## src/rtl/fp_divider_single_seq.sv

```systemverilog
// fp_divider_single_seq
//   Iterative IEEE-754 single-precision divider, Div_Out = A / B.
//   The mantissa quotient comes from a 25-step radix-2 restoring divider
//   (one quotient bit per clock). The result is truncated toward zero.
//   Latency is fixed at 27 cycles from the start edge to done, specials
//   included.
//
// Ports
//   clk         in   rising-edge clock
//   rst_n       in   asynchronous active-low reset
//   start       in   request, sampled only while idle
//   A, B        in   dividend / divisor, IEEE-754 single
//   busy        out  high whenever the FSM is not idle
//   done        out  one-cycle pulse when Div_Out is valid
//   Div_Out     out  quotient, held until the next done
//   div_by_zero out  nonzero / zero flag, valid with done and held with Div_Out
module fp_divider_single_seq #(
    parameter int          EXP_BIAS   = 127,
    parameter int unsigned ITERATIONS = 25
) (
    input  logic        clk,
    input  logic        rst_n,
    input  logic        start,
    input  logic [31:0] A,
    input  logic [31:0] B,
    output logic        busy,
    output logic        done,
    output logic [31:0] Div_Out,
    output logic        div_by_zero
);

    localparam int unsigned CntW = $clog2(ITERATIONS);

    typedef enum logic [2:0] {StIdle, StPrep, StDiv, StNorm, StDone} state_e;
    typedef enum logic [2:0] {SpNone, SpNan, SpDivZero, SpInf, SpZero} special_e;

    state_e            state_q;
    special_e          special_q;
    special_e          special;
    logic [31:0]       a_q, b_q;
    logic              sign_q;
    logic [23:0]       mb_q;
    logic [24:0]       r_q;
    logic [24:0]       q_q;
    logic signed [9:0] exp_tmp_q;
    logic [CntW-1:0]   cnt_q;

    // Field split and classification of the latched operands
    logic [7:0]        a_exp, b_exp;
    logic [22:0]       a_man, b_man;
    logic              a_zero, b_zero, a_inf, b_inf, a_nan, b_nan;
    logic signed [9:0] exp_diff;

    // Restoring divider step and normalisation
    logic              r_ge;
    logic [24:0]       r_rem;
    logic [24:0]       r_shift;
    logic [22:0]       norm_man;
    logic signed [9:0] norm_exp;
    logic [31:0]       result;

    always_comb begin
        a_exp    = a_q[30:23];
        b_exp    = b_q[30:23];
        a_man    = a_q[22:0];
        b_man    = b_q[22:0];
        // Exponent 0 covers both zero and denormals; both are treated as zero
        a_zero   = (a_exp == 8'h00);
        b_zero   = (b_exp == 8'h00);
        a_inf    = (a_exp == 8'hFF) && (a_man == 23'd0);
        b_inf    = (b_exp == 8'hFF) && (b_man == 23'd0);
        a_nan    = (a_exp == 8'hFF) && (a_man != 23'd0);
        b_nan    = (b_exp == 8'hFF) && (b_man != 23'd0);
        exp_diff = signed'({2'b00, a_exp}) - signed'({2'b00, b_exp});

        if (a_nan || b_nan || (a_zero && b_zero) || (a_inf && b_inf)) begin
            special = SpNan;
        end else if (b_zero) begin
            special = SpDivZero;
        end else if (a_inf) begin
            special = SpInf;
        end else if (b_inf || a_zero) begin
            special = SpZero;
        end else begin
            special = SpNone;
        end

        // R < Mb after each subtract, so the shift never loses a set bit
        r_ge    = (r_q >= {1'b0, mb_q});
        r_rem   = r_ge ? (r_q - {1'b0, mb_q}) : r_q;
        r_shift = r_rem << 1;

        if (q_q[24]) begin
            norm_man = q_q[23:1];
            norm_exp = exp_tmp_q + signed'(10'(EXP_BIAS));
        end else begin
            norm_man = q_q[22:0];
            norm_exp = exp_tmp_q + signed'(10'(EXP_BIAS)) - 10'sd1;
        end

        unique case (special_q)
            SpNan:     result = 32'h7FC0_0000;
            SpDivZero: result = {sign_q, 31'h7F80_0000};
            SpInf:     result = {sign_q, 8'hFF, 23'd0};
            SpZero:    result = {sign_q, 31'd0};
            default: begin
                if (norm_exp <= 10'sd0) begin
                    result = {sign_q, 31'd0};
                end else if (norm_exp >= 10'sd255) begin
                    result = {sign_q, 8'hFF, 23'd0};
                end else begin
                    result = {sign_q, norm_exp[7:0], norm_man};
                end
            end
        endcase
    end

    assign busy = (state_q != StIdle);

    always_ff @(posedge clk or negedge rst_n) begin
        if (!rst_n) begin
            state_q     <= StIdle;
            special_q   <= SpNone;
            a_q         <= 32'd0;
            b_q         <= 32'd0;
            sign_q      <= 1'b0;
            mb_q        <= 24'd0;
            r_q         <= 25'd0;
            q_q         <= 25'd0;
            exp_tmp_q   <= 10'sd0;
            cnt_q       <= '0;
            done        <= 1'b0;
            Div_Out     <= 32'd0;
            div_by_zero <= 1'b0;
        end else begin
            done <= 1'b0;
            unique case (state_q)
                StIdle: begin
                    if (start) begin
                        a_q     <= A;
                        b_q     <= B;
                        state_q <= StPrep;
                    end
                end
                StPrep: begin
                    sign_q    <= a_q[31] ^ b_q[31];
                    mb_q      <= {1'b1, b_man};
                    r_q       <= {2'b01, a_man};
                    exp_tmp_q <= exp_diff;
                    special_q <= special;
                    q_q       <= 25'd0;
                    cnt_q     <= '0;
                    state_q   <= StDiv;
                end
                StDiv: begin
                    // Shifting in MSB-first lands the first bit at q[24]
                    q_q   <= {q_q[23:0], r_ge};
                    r_q   <= r_shift;
                    cnt_q <= cnt_q + 1'b1;
                    if (cnt_q == CntW'(ITERATIONS - 1)) begin
                        state_q <= StNorm;
                    end
                end
                StNorm: begin
                    Div_Out     <= result;
                    div_by_zero <= (special_q == SpDivZero);
                    done        <= 1'b1;
                    state_q     <= StDone;
                end
                StDone: begin
                    state_q <= StIdle;
                end
                default: begin
                    state_q <= StIdle;
                end
            endcase
        end
    end

endmodule
```

## config.mk

```make
export PLATFORM = ihp-sg13g2
export DESIGN_NAME = fp_divider_single_seq
export DESIGN_NICKNAME = d
export VERILOG_FILES = /design/src/rtl/fp_divider_single_seq.sv
export SDC_FILE = /design/constraint.sdc
export NUM_CORES = 1
export LEC_CHECK = 0
export BUFFER_PORTS_ARGS = -buffer_cell sg13g2_buf_2
export CAP_MARGIN = 15
export CORE_UTILIZATION = 29
export CTS_CLUSTER_SIZE = 6
export DETAILED_ROUTE_END_ITERATION = 8
export GPL_ROUTABILITY_DRIVEN = 0
export PLACE_DENSITY = 0.48
export SLEW_MARGIN = 30
export SYNTH_ARGS = -nofsm -noshare
export SYNTH_HDL_FRONTEND = slang
export SYNTH_SLANG_ARGS = --single-unit
```

## constraint.sdc

```tcl
create_clock -name clk -period 5.45 [get_ports clk]
set_clock_uncertainty 0.05 [all_clocks]
set_input_delay 1.09 -clock clk [delete_from_list [all_inputs] [get_ports clk]]
set_output_delay 1.09 -clock clk [all_outputs]
set_load 0.005 [all_outputs]
```

## Word level (Yosys, flattened, before mapping)

Index checks and enable logic that the tools add are counted.

| storage, ports and cells | value |
|---|---|
| register bits | 194 |
| latch bits | 0 |
| bits in writable memories | 0 |
| bits in read-only memories | 0 |
| output and inout port bits | 35 |
| word-level logic and storage cells | 73 |
| memories | 0 |

| operators by class | value |
|---|---|
| add/subtract/negate cells | 5 |
| multipliers | 0 |
| divide/modulo/power cells | 0 |
| magnitude comparators | 3 |
| equal/unequal tests | 12 |
| shifts and indexed selects | 0 |
| multiplexer cells | 17 |
| bitwise operators | 1 |
| reductions and logical operators | 22 |

Operator list:

| kind | number |
|---|---|
| case mux 25 bit (2 select lines) | 2 |
| case mux 32 bit (3 select lines) | 1 |
| two-way mux 31 bit | 2 |
| logical NOT 23 bit | 2 |
| nonzero test 23 bit | 2 |
| greater-or-equal comparator 25 x 24 -> 1 bit | 1 |
| two-way mux 24 bit | 1 |
| subtractor 24 bit | 1 |
| two-way mux 23 bit | 1 |
| two-way mux 3 bit | 6 |
| equality test 8 bit (second input constant) | 2 |
| logical NOT 8 bit | 2 |
| equality test 3 x 2 -> 1 bit (second input constant) | 4 |
| case mux 3 bit (4 select lines) | 1 |
| adder 10 x 8 -> 10 bit (second input constant) | 1 |
| greater-or-equal comparator 10 x 9 -> 1 bit (second input constant) | 1 |
| <= comparator 10 x 1 -> 1 bit (second input constant) | 1 |
| two-way mux 10 bit | 1 |
| case mux 5 bit (2 select lines) | 1 |
| subtractor 10 x 2 -> 10 bit (second input constant) | 1 |
| subtractor 8 x 8 -> 9 bit | 1 |
| equality test 3 x 1 -> 1 bit (second input constant) | 2 |
| logical AND 1 bit | 6 |
| adder 5 x 1 -> 5 bit (second input constant) | 1 |
| other kinds (11) | 16 |

## Longest topological paths before layout

Gate-level depths: netlist of run 1.

| logic depth | value |
|---|---|
| depth in word-level cells | 7 |
| mapped depth | 16 |

## Least setup slack after synthesis of run 1

No wires, ideal clock.

| timing | value |
|---|---|
| path kind | reg2reg |
| from | reg mb_q[14] |
| to | reg r_q[16] |
| library setup time | 128 ps |
| arrival | 1807 ps |
| slack | 3464 ps |
| stages on the path, launching flop included | 17 |
| buffers on the path | 5 |
| clock period less this slack | 1986 ps |
| cells stage by stage | dfrbpq_1 buf_4 xor2_1 or4_1 buf_1 nor2_2 a221oi_1 buf_2 or4_1 a22oi_1 o21ai_1 a21oi_2 buf_8 buf_16 nand3_1 xor2_1 o21ai_1 |

| on the way | value |
|---|---|
| longest elaborated chain between the ends | 3 |
| elaborated cells between the ends (all ways) | 4 |
| those cells by class | 1 x add/sub; 1 x order compare; 2 x mux |

RTL lines:

| item | line | text |
|---|---|---|
| start, declared | 42 | `logic [23:0] mb_q;` |
| start signal, assigned | 147 | `mb_q <= {1'b1, b_man};` |
| subtractor 24 bit / greater-or-equal comparator 25 x 24 -> 1 bit (equally long branches) | 90, 89 |  |
| two-way mux 24 bit (*) | 90 | `r_rem = r_ge ? (r_q - {1'b0, mb_q}) : r_q;` |
| case mux 25 bit (2 select lines) (*) | 137 | `unique case (state_q)` |
| end signal, assigned | 148 | `r_q <= {2'b01, a_man};` |
| end signal, assigned | 158 | `r_q <= r_shift;` |
| end, declared | 43 | `logic [24:0] r_q;` |

Mark *: on every way between the ends. The rest lies on a longest branch, timed or not.
A chain may end at the register's enable or synchronous reset.

## Final worst setup path of run 1

| timing | value |
|---|---|
| from | reg r_q[11] |
| to | reg r_q[6] |

| on the way | value |
|---|---|
| longest elaborated chain between the ends | 3 |

RTL lines:

| item | line | text |
|---|---|---|
| greater-or-equal comparator 25 x 24 -> 1 bit | 89 | `r_ge = (r_q >= {1'b0, mb_q});` |
| two-way mux 24 bit | 90 |  |
| case mux 25 bit (2 select lines) | 137 |  |

No other way between the ends.

==> results.json, run 1 <==
{
  "power_w": 0.006548,
  "fin_cells": 1224,
  "hold_path_end": "sign_q$_DFFE_PN0P_",
  "setup_viol": 0,
  "syn_area_um2": 18540,
  "end_kind": "register",
  "worst-r2r-cell-count": 14,
  "io_buffer_count": 101,
  "synth_seq_cells": 193,
  "fin_nets": 1292,
  "die_x_um": 287.8,
  "cts_sinks": 193,
  "fin_crit_ns": 2.698,
  "grt_pass1_vias": 8441,
  "arrival_ns": 2.90,
  "powerDensity_nw_per_um2": 312.6,
  "period_share": 0.4950,
  "timing.rr.start": "r_q[11]$_DFFE_PN0P_",
  "fmax_mhz": 370.6,
  "vias": 7788,
  "grt_pass1_wl_mm": 56.90,
  "ctsHoldBuffers": 0,
  "wl_metal2_mm": 19.47,
  "wl_per_cell_um": 29.98,
  "hold_depth": 2,
  "die_area_um2": 82850,
  "num_rows": 66,
  "nFillCells": 4121,
  "ys_types": 36,
  "top_layer_used": "Metal5",
  "drt_iter0_drc": 413,
  "n_antenna_cell": 0,
  "ir_drop_v": 0.006529,
  "fin_tns_setup_ns": 0,
  "insertion_delay_ns": 0.38,
  "htreeDepth": 5,
  "drv_fanout": 1,
  "synth-warning-count": 1,
  "slew_headroom": 0.7929,
  "final_antenna_net_count": 0,
  "cellLeakagePower_nw": 2735,
  "drc_errors": 0,
  "finalHoldViolCount": 0,
  "netlist_instances": 1062,
  "timing.hold.ws_ns": 0.2414,
  "metal4_length_um": 504,
  "cts_setup_buffers": 0,
  "dp_cells": 1174,
  "violations": "fanout limit",
  "post_cts_resized": 0,
  "setup.worst_path.start": "r_q[11]$_DFFE_PN0P_",
  "start_util": 0.2943,
  "avgSynthCellArea_um2": 17.46,
  "multi_input_area_um2": 7878,
  "cts_tree": "built",
  "cts.clk_slew.worst_paths_ns": 0.03,
  "die_y_um": 287.8,
  "synth_seq_area_share": 0.5100,
  "rsz0062_at_grt": "no",
  "first_pass_iters": 4,
  "critPathRequiredTime_ns": 5.65,
  "worstHoldStart": "sign_q$_DFFE_PN0P_",
  "grt_overflow": 0,
  "register_area_um2": 9455,
  "core_region_area_um2": 62990,
  "hold_class": "reg -> reg",
  "hpwl_mm": 28.27,
  "grtUsageTotal": 0.05909,
  "final_util": 0.3325,
  "crit_fanout": 8,
  "drv_slew": 0,
  "max-cap-violations": 0,
  "syn_nets": 1129,
  "cts_buffers": 49,
  "wl_metal3_mm": 16.71,
  "n_tap_cell": 0,
  "r2r_end": "r_q[6]$_DFFE_PN0P_",
  "syn2layout_area_growth_pct": 12.97,
  "rrSetupSlack_ns": 2.75,
  "outcome": "finished, violations left",
  "antenna_found_initial": 0,
  "clockBufferDepth": 3,
  "cp-start-kind": "register",
  "wirelength_mm": 36.69,
  "drive_gt1_frac": 0.1348,
  "grt_max_degree": 17,
  "clockRootBuffer": "buf_8",
  "worst-setup-path-type": "reg -> reg",
  "io-pin-count": 102,
  "avgViaCountPerCell": 6.363,
  "worstMarginPinSlew_ns": 0.5192
}
==> how the worst max path moves through the flow <==
stage               depth (start not counted)                  end
global placement                            6   q_q[9]$_DFFE_PN0P_
detailed placement                          6   b_q[1]$_DFFE_PN0P_
CTS                                        14   r_q[6]$_DFFE_PN0P_
floorplan                                  16  r_q[16]$_DFFE_PN0P_
global route                               14   r_q[6]$_DFFE_PN0P_
finish                                     14   r_q[6]$_DFFE_PN0P_
==> cells by family after synthesis <==
kind of cell / after synthesis / synth area share
buffers and inverters: 177 / 0.06509
muxes: 107 / 0.1047
and+or+nand+nor: 287 / 0.1405
DFF: 193 / 0.5100
xor gates and xnor gates: 65 / 0.05090
AOI/OAI and AO/OA: 233 / 0.1288
==> registers in the layout (all words and copies together) (netlist names) <==
name and cells:
done 1, b_q 32, Div_Out 32, r_q 25, sign_q 1, mb_q 24, state_q 3, a_q 32
cnt_q 5, exp_tmp_q 9, special_q 3, div_by_zero 1, q_q 25
==> through the flow <==
step | cell area, um^2 | setup slack [ns]
after CTS | 20940 | 2.759
final | 20940 | 2.752
after detailed placement | 19430 | 2.715
after global placement | 19430 | 2.740
after floorplan | 18540 | 3.464
after global routing | 20940 | 2.508
==> critical path: stages, from the launching register on <==
cell	delay [ns]
dfrbpq_1	0.23
nor2b_1	0.15
a221oi_1	0.19
o21ai_1	0.15
a221oi_1	0.21
or4_1	0.25
a22oi_1	0.16
o21ai_1	0.12
a21oi_2	0.12
buf_1	0.19
buf_1	0.18
buf_1	0.21
nand3_1	0.13
xor2_1	0.12
o21ai_1	0.09
==> metal layers <==
| layer | vias up | GRT usage |
|---|---|---|
| Metal5 | - | 0 |
| Metal4 | 2 | 0.0007775 |
| Metal3 | 91 | 0.09887 |
| Metal2 | 3531 | 0.1405 |
| Metal1 | 4164 | - |
==> report_power, final <==
part           total, W  internal, W  switching [W]
registers       0.00309      0.00270       0.000390
clock network   0.00131     0.000872       0.000437
logic           0.00215     0.000997        0.00115
total           0.00655      0.00457        0.00198
==> synthesized netlist by cell type (all sizes together) <==
master / count / area, um^2
dfrbpq: 193 / 9455
buf: 78 / 667.7
a21oi: 34 / 324.8
nand3: 16 / 145.2
nor2b: 14 / 130.6
nand2: 93 / 700.4
a21o: 12 / 152.4
and4: 2 / 29.03
mux2: 107 / 1941
nand2b: 24 / 217.7
xor2: 29 / 420.9
a221oi: 19 / 275.8
nand4: 11 / 119.8
nand3b: 6 / 76.20
nor3: 24 / 225.0
or4: 9 / 130.6
or2: 6 / 54.43
xnor2: 36 / 522.5
inv: 99 / 538.9
and2: 6 / 54.43
nor4: 23 / 272.2
o21ai: 106 / 961.6
or3: 8 / 101.6
and3: 3 / 38.10
a22oi: 62 / 672.6
nor2: 42 / 308.4
==> cell usage in the layout (no fill, tap or decap) <==
cell / n
xnor2_1: 36
a22oi_1: 62
nor2_1: 41
o21ai_1: 106
a21oi_2: 3
xor2_1: 29
nand3_1: 16
a21oi_1: 31
nor4_2: 2
nand2b_1: 24
buf_16: 16
buf_8: 33
and2_1: 6
or2_1: 6
a221oi_1: 19
dfrbpq_1: 193
nor3_1: 23
or3_1: 8
and4_1: 2
and3_1: 3
nand2_2: 7
a21o_1: 12
nor2b_2: 1
nor2b_1: 13
or4_1: 9
buf_2: 101
nor2_2: 1
buf_1: 89
nor4_1: 21
nand3b_1: 6
mux2_1: 107
nor3_2: 1
inv_1: 100
nand4_1: 11
nand2_1: 86
==> area by class of cell <==
cell class,instances,share of cell area
timing repair buffer,190,0.07459
inverter,99,0.02573
multi-input combinational,692,0.3762
clock buffer,49,0.07182
sequential,193,0.4514
clock inverter,1,0.0002599
Note: power is estimated with default switching activity, not from simulation.
==> run 2, diff against run 1 <==
==> constraint.sdc (replaced) <==
create_clock -name clk -period 2.8 [get_ports clk]
set_clock_uncertainty 0.05 [all_clocks]
set_input_delay 0.56 -clock clk [delete_from_list [all_inputs] [get_ports clk]]
set_output_delay 0.56 -clock clk [all_outputs]
set_load 0.005 [all_outputs]
==> results.json, run 2 (synthesis results as in run 1) <==
{
  "period_share": 0.8548,
  "p_clk_frac": 0.200,
  "die_x_um": 287.8,
  "power.share.switching": 0.3015,
  "htreeDepth": 5,
  "hpwl_mm": 28.61,
  "final_util": 0.3339,
  "timing.rr.start": "mb_q[14]$_DFFE_PN0P_",
  "critPathRequiredTime_ns": 3.00,
  "end_kind": "register",
  "antenna_found_initial": 0,
  "grt_overflow": 0,
  "drive_gt1_frac": 0.1397,
  "critPathSlowestCell": "or4_1",
  "rrSetupSlack_ns": 0.41,
  "cpPeakStageDelay_ns": 0.27,
  "drt_iter0_drc": 435,
  "fin_crit_ns": 2.394,
  "cts_tree": "built",
  "endpoint": "r_q[17]$_DFFE_PN0P_",
  "fin_nets": 1299,
  "p_seq_frac": 0.471,
  "post_cts_resized": 0,
  "finalHoldViolCount": 0,
  "clockBufferDepth": 3,
  "layout_common_cells": "dfrbpq_1, mux2_1, o21ai_1",
  "max-cap-violations": 0,
  "num_rows": 66,
  "design_area_um2": 21030,
  "cellLeakagePower_nw": 2736,
  "io_buffer_count": 101,
  "place_area_um2": 19520,
  "layout_commonest_cell": "dfrbpq_1",
  "setup_viol": 0,
  "reg.largest.list": "Div_Out x32, a_q x32, b_q x32",
  "grt_max_degree": 17,
  "r2r_end": "r_q[17]$_DFFE_PN0P_",
  "grtUsageTotal": 0.05995,
  "fin_tns_setup_ns": 0,
  "drv_slew": 0,
  "path_depth": 13,
  "cts_sinks": 193,
  "worst-r2r-cell-count": 13,
  "vias": 7853,
  "arrival_ns": 2.60,
  "setup.worst_path.start": "mb_q[14]$_DFFE_PN0P_",
  "worst-setup-path-type": "reg -> reg",
  "n_tap_cell": 0,
  "cts.clk_slew.worst_paths_ns": 0.03,
  "p_sw_w": 0.003857,
  "clockRootBuffer": "buf_8",
  "ir_drop_v": 0.01523,
  "violations": "fanout limit",
  "core_region_area_um2": 62990,
  "crit_buf_inv": 2,
  "drv_fanout": 1,
  "outcome": "finished, violations left",
  "drc_errors": 0,
  "fmax_mhz": 417.8,
  "post-place-ws_ns": 0.4256,
  "cts_setup_buffers": 0,
  "ctsHoldBuffers": 0,
  "hold_class": "reg -> reg",
  "crit_fanout": 8,
  "power_w": 0.01279,
  "worstMarginPinSlew_ns": 0.5129,
  "first_pass_iters": 4,
  "io-pin-count": 102,
  "fin_ws_ns": 0.4064,
  "start_util": 0.2943,
  "cts_buffers": 49,
  "p_int_w": 0.008933,
  "wl_per_cell_um": 30.06,
  "powerDensity_nw_per_um2": 608.2,
  "avgViaCountPerCell": 6.379,
  "rsz0062_at_grt": "no",
  "crit_family": "compound AO/OA/AOI/OAI gates",
  "die_y_um": 287.8,
  "grt_pass1_wl_mm": 57.56,
  "insertion_delay_ns": 0.38,
  "cp-start-kind": "register",
  "power_frac_comb": 0.329,
  "final_antenna_net_count": 0,
  "n_antenna_cell": 0,
  "syn2layout_area_growth_pct": 13.45,
  "grt_pass1_vias": 8412,
  "crit_chain": "xor2_1 > or4_1 > nor2_2 > a221oi_1 > or4_1 > a22oi_1 > o21ai_1 > a21oi_2 > buf_8 > buf_4 > nand4_1 > xor2_1 > a21oi_1",
  "die_area_um2": 82850,
  "wirelength_mm": 37.01,
  "slew_headroom": 0.7954
}
[run 2: area by class of cell]
class | count | area [um^2]
Clock inverter | 1 | 5.443
Fill cell | 4085 | 41960
Sequential cell | 193 | 9455
Inverter | 99 | 538.9
Multi-Input combinational cell | 692 | 7878
Timing Repair Buffer | 197 | 1651
Clock buffer | 49 | 1504
[run 2: how the worst min path moves through the flow]
stage / start / to / slack (ns) / depth (start not counted)
after floorplan: sign_q$_DFFE_PN0P_ / sign_q$_DFFE_PN0P_ / 0.21 / 2
after global placement: sign_q$_DFFE_PN0P_ / sign_q$_DFFE_PN0P_ / 0.23 / 2
after detailed placement: sign_q$_DFFE_PN0P_ / sign_q$_DFFE_PN0P_ / 0.23 / 2
after CTS: sign_q$_DFFE_PN0P_ / sign_q$_DFFE_PN0P_ / 0.24 / 2
after global routing: sign_q$_DFFE_PN0P_ / sign_q$_DFFE_PN0P_ / 0.27 / 2
final: sign_q$_DFFE_PN0P_ / sign_q$_DFFE_PN0P_ / 0.24 / 2
[run 2: per-stage QoR]
| stage | hold WS [ns] | std cells |
|---|---|---|
| floorplan | 0.2128 | 1062 |
| global placement | 0.2263 | 1181 |
| global route | 0.2666 | 1231 |
| detailed placement | 0.2310 | 1181 |
| finish | 0.2399 | 1231 |
| CTS | 0.2401 | 1231 |
[run 2: tightest hold or removal path, delay by kind of cell (launching register included)]
kind,cells,cell delay [ns]
AND/OR/NAND/NOR,1,0.04
AO/OA/AOI/OAI,1,0.04
flip-flops,1,0.18
[run 2: per-layer routing]
metal / vias up / part of all wire / wire length [um] / GRT usage
Metal2: 3578 / 0.51 / 18960 / 0.1414
Metal4: 2 / 0.020 / 755 / 0.0004665
Metal3: 103 / 0.47 / 17290 / 0.1015
Metal1: 4170 / - / - / -
Metal5: - / 0.00019 / 7 / 0
[run 2: power by group through the flow]
stage,Clock [W],Combinational (W),Sequential (W)
6_report,0.00256,0.00421,0.00603
5_1_grt,0.00272,0.00472,0.00618
4_1_cts,0.00259,0.00423,0.00605
3_5_place_dp,0,0.00422,0.00608
3_3_place_gp,0,0.00420,0.00607
2_1_floorplan,0,0.00357,0.00565
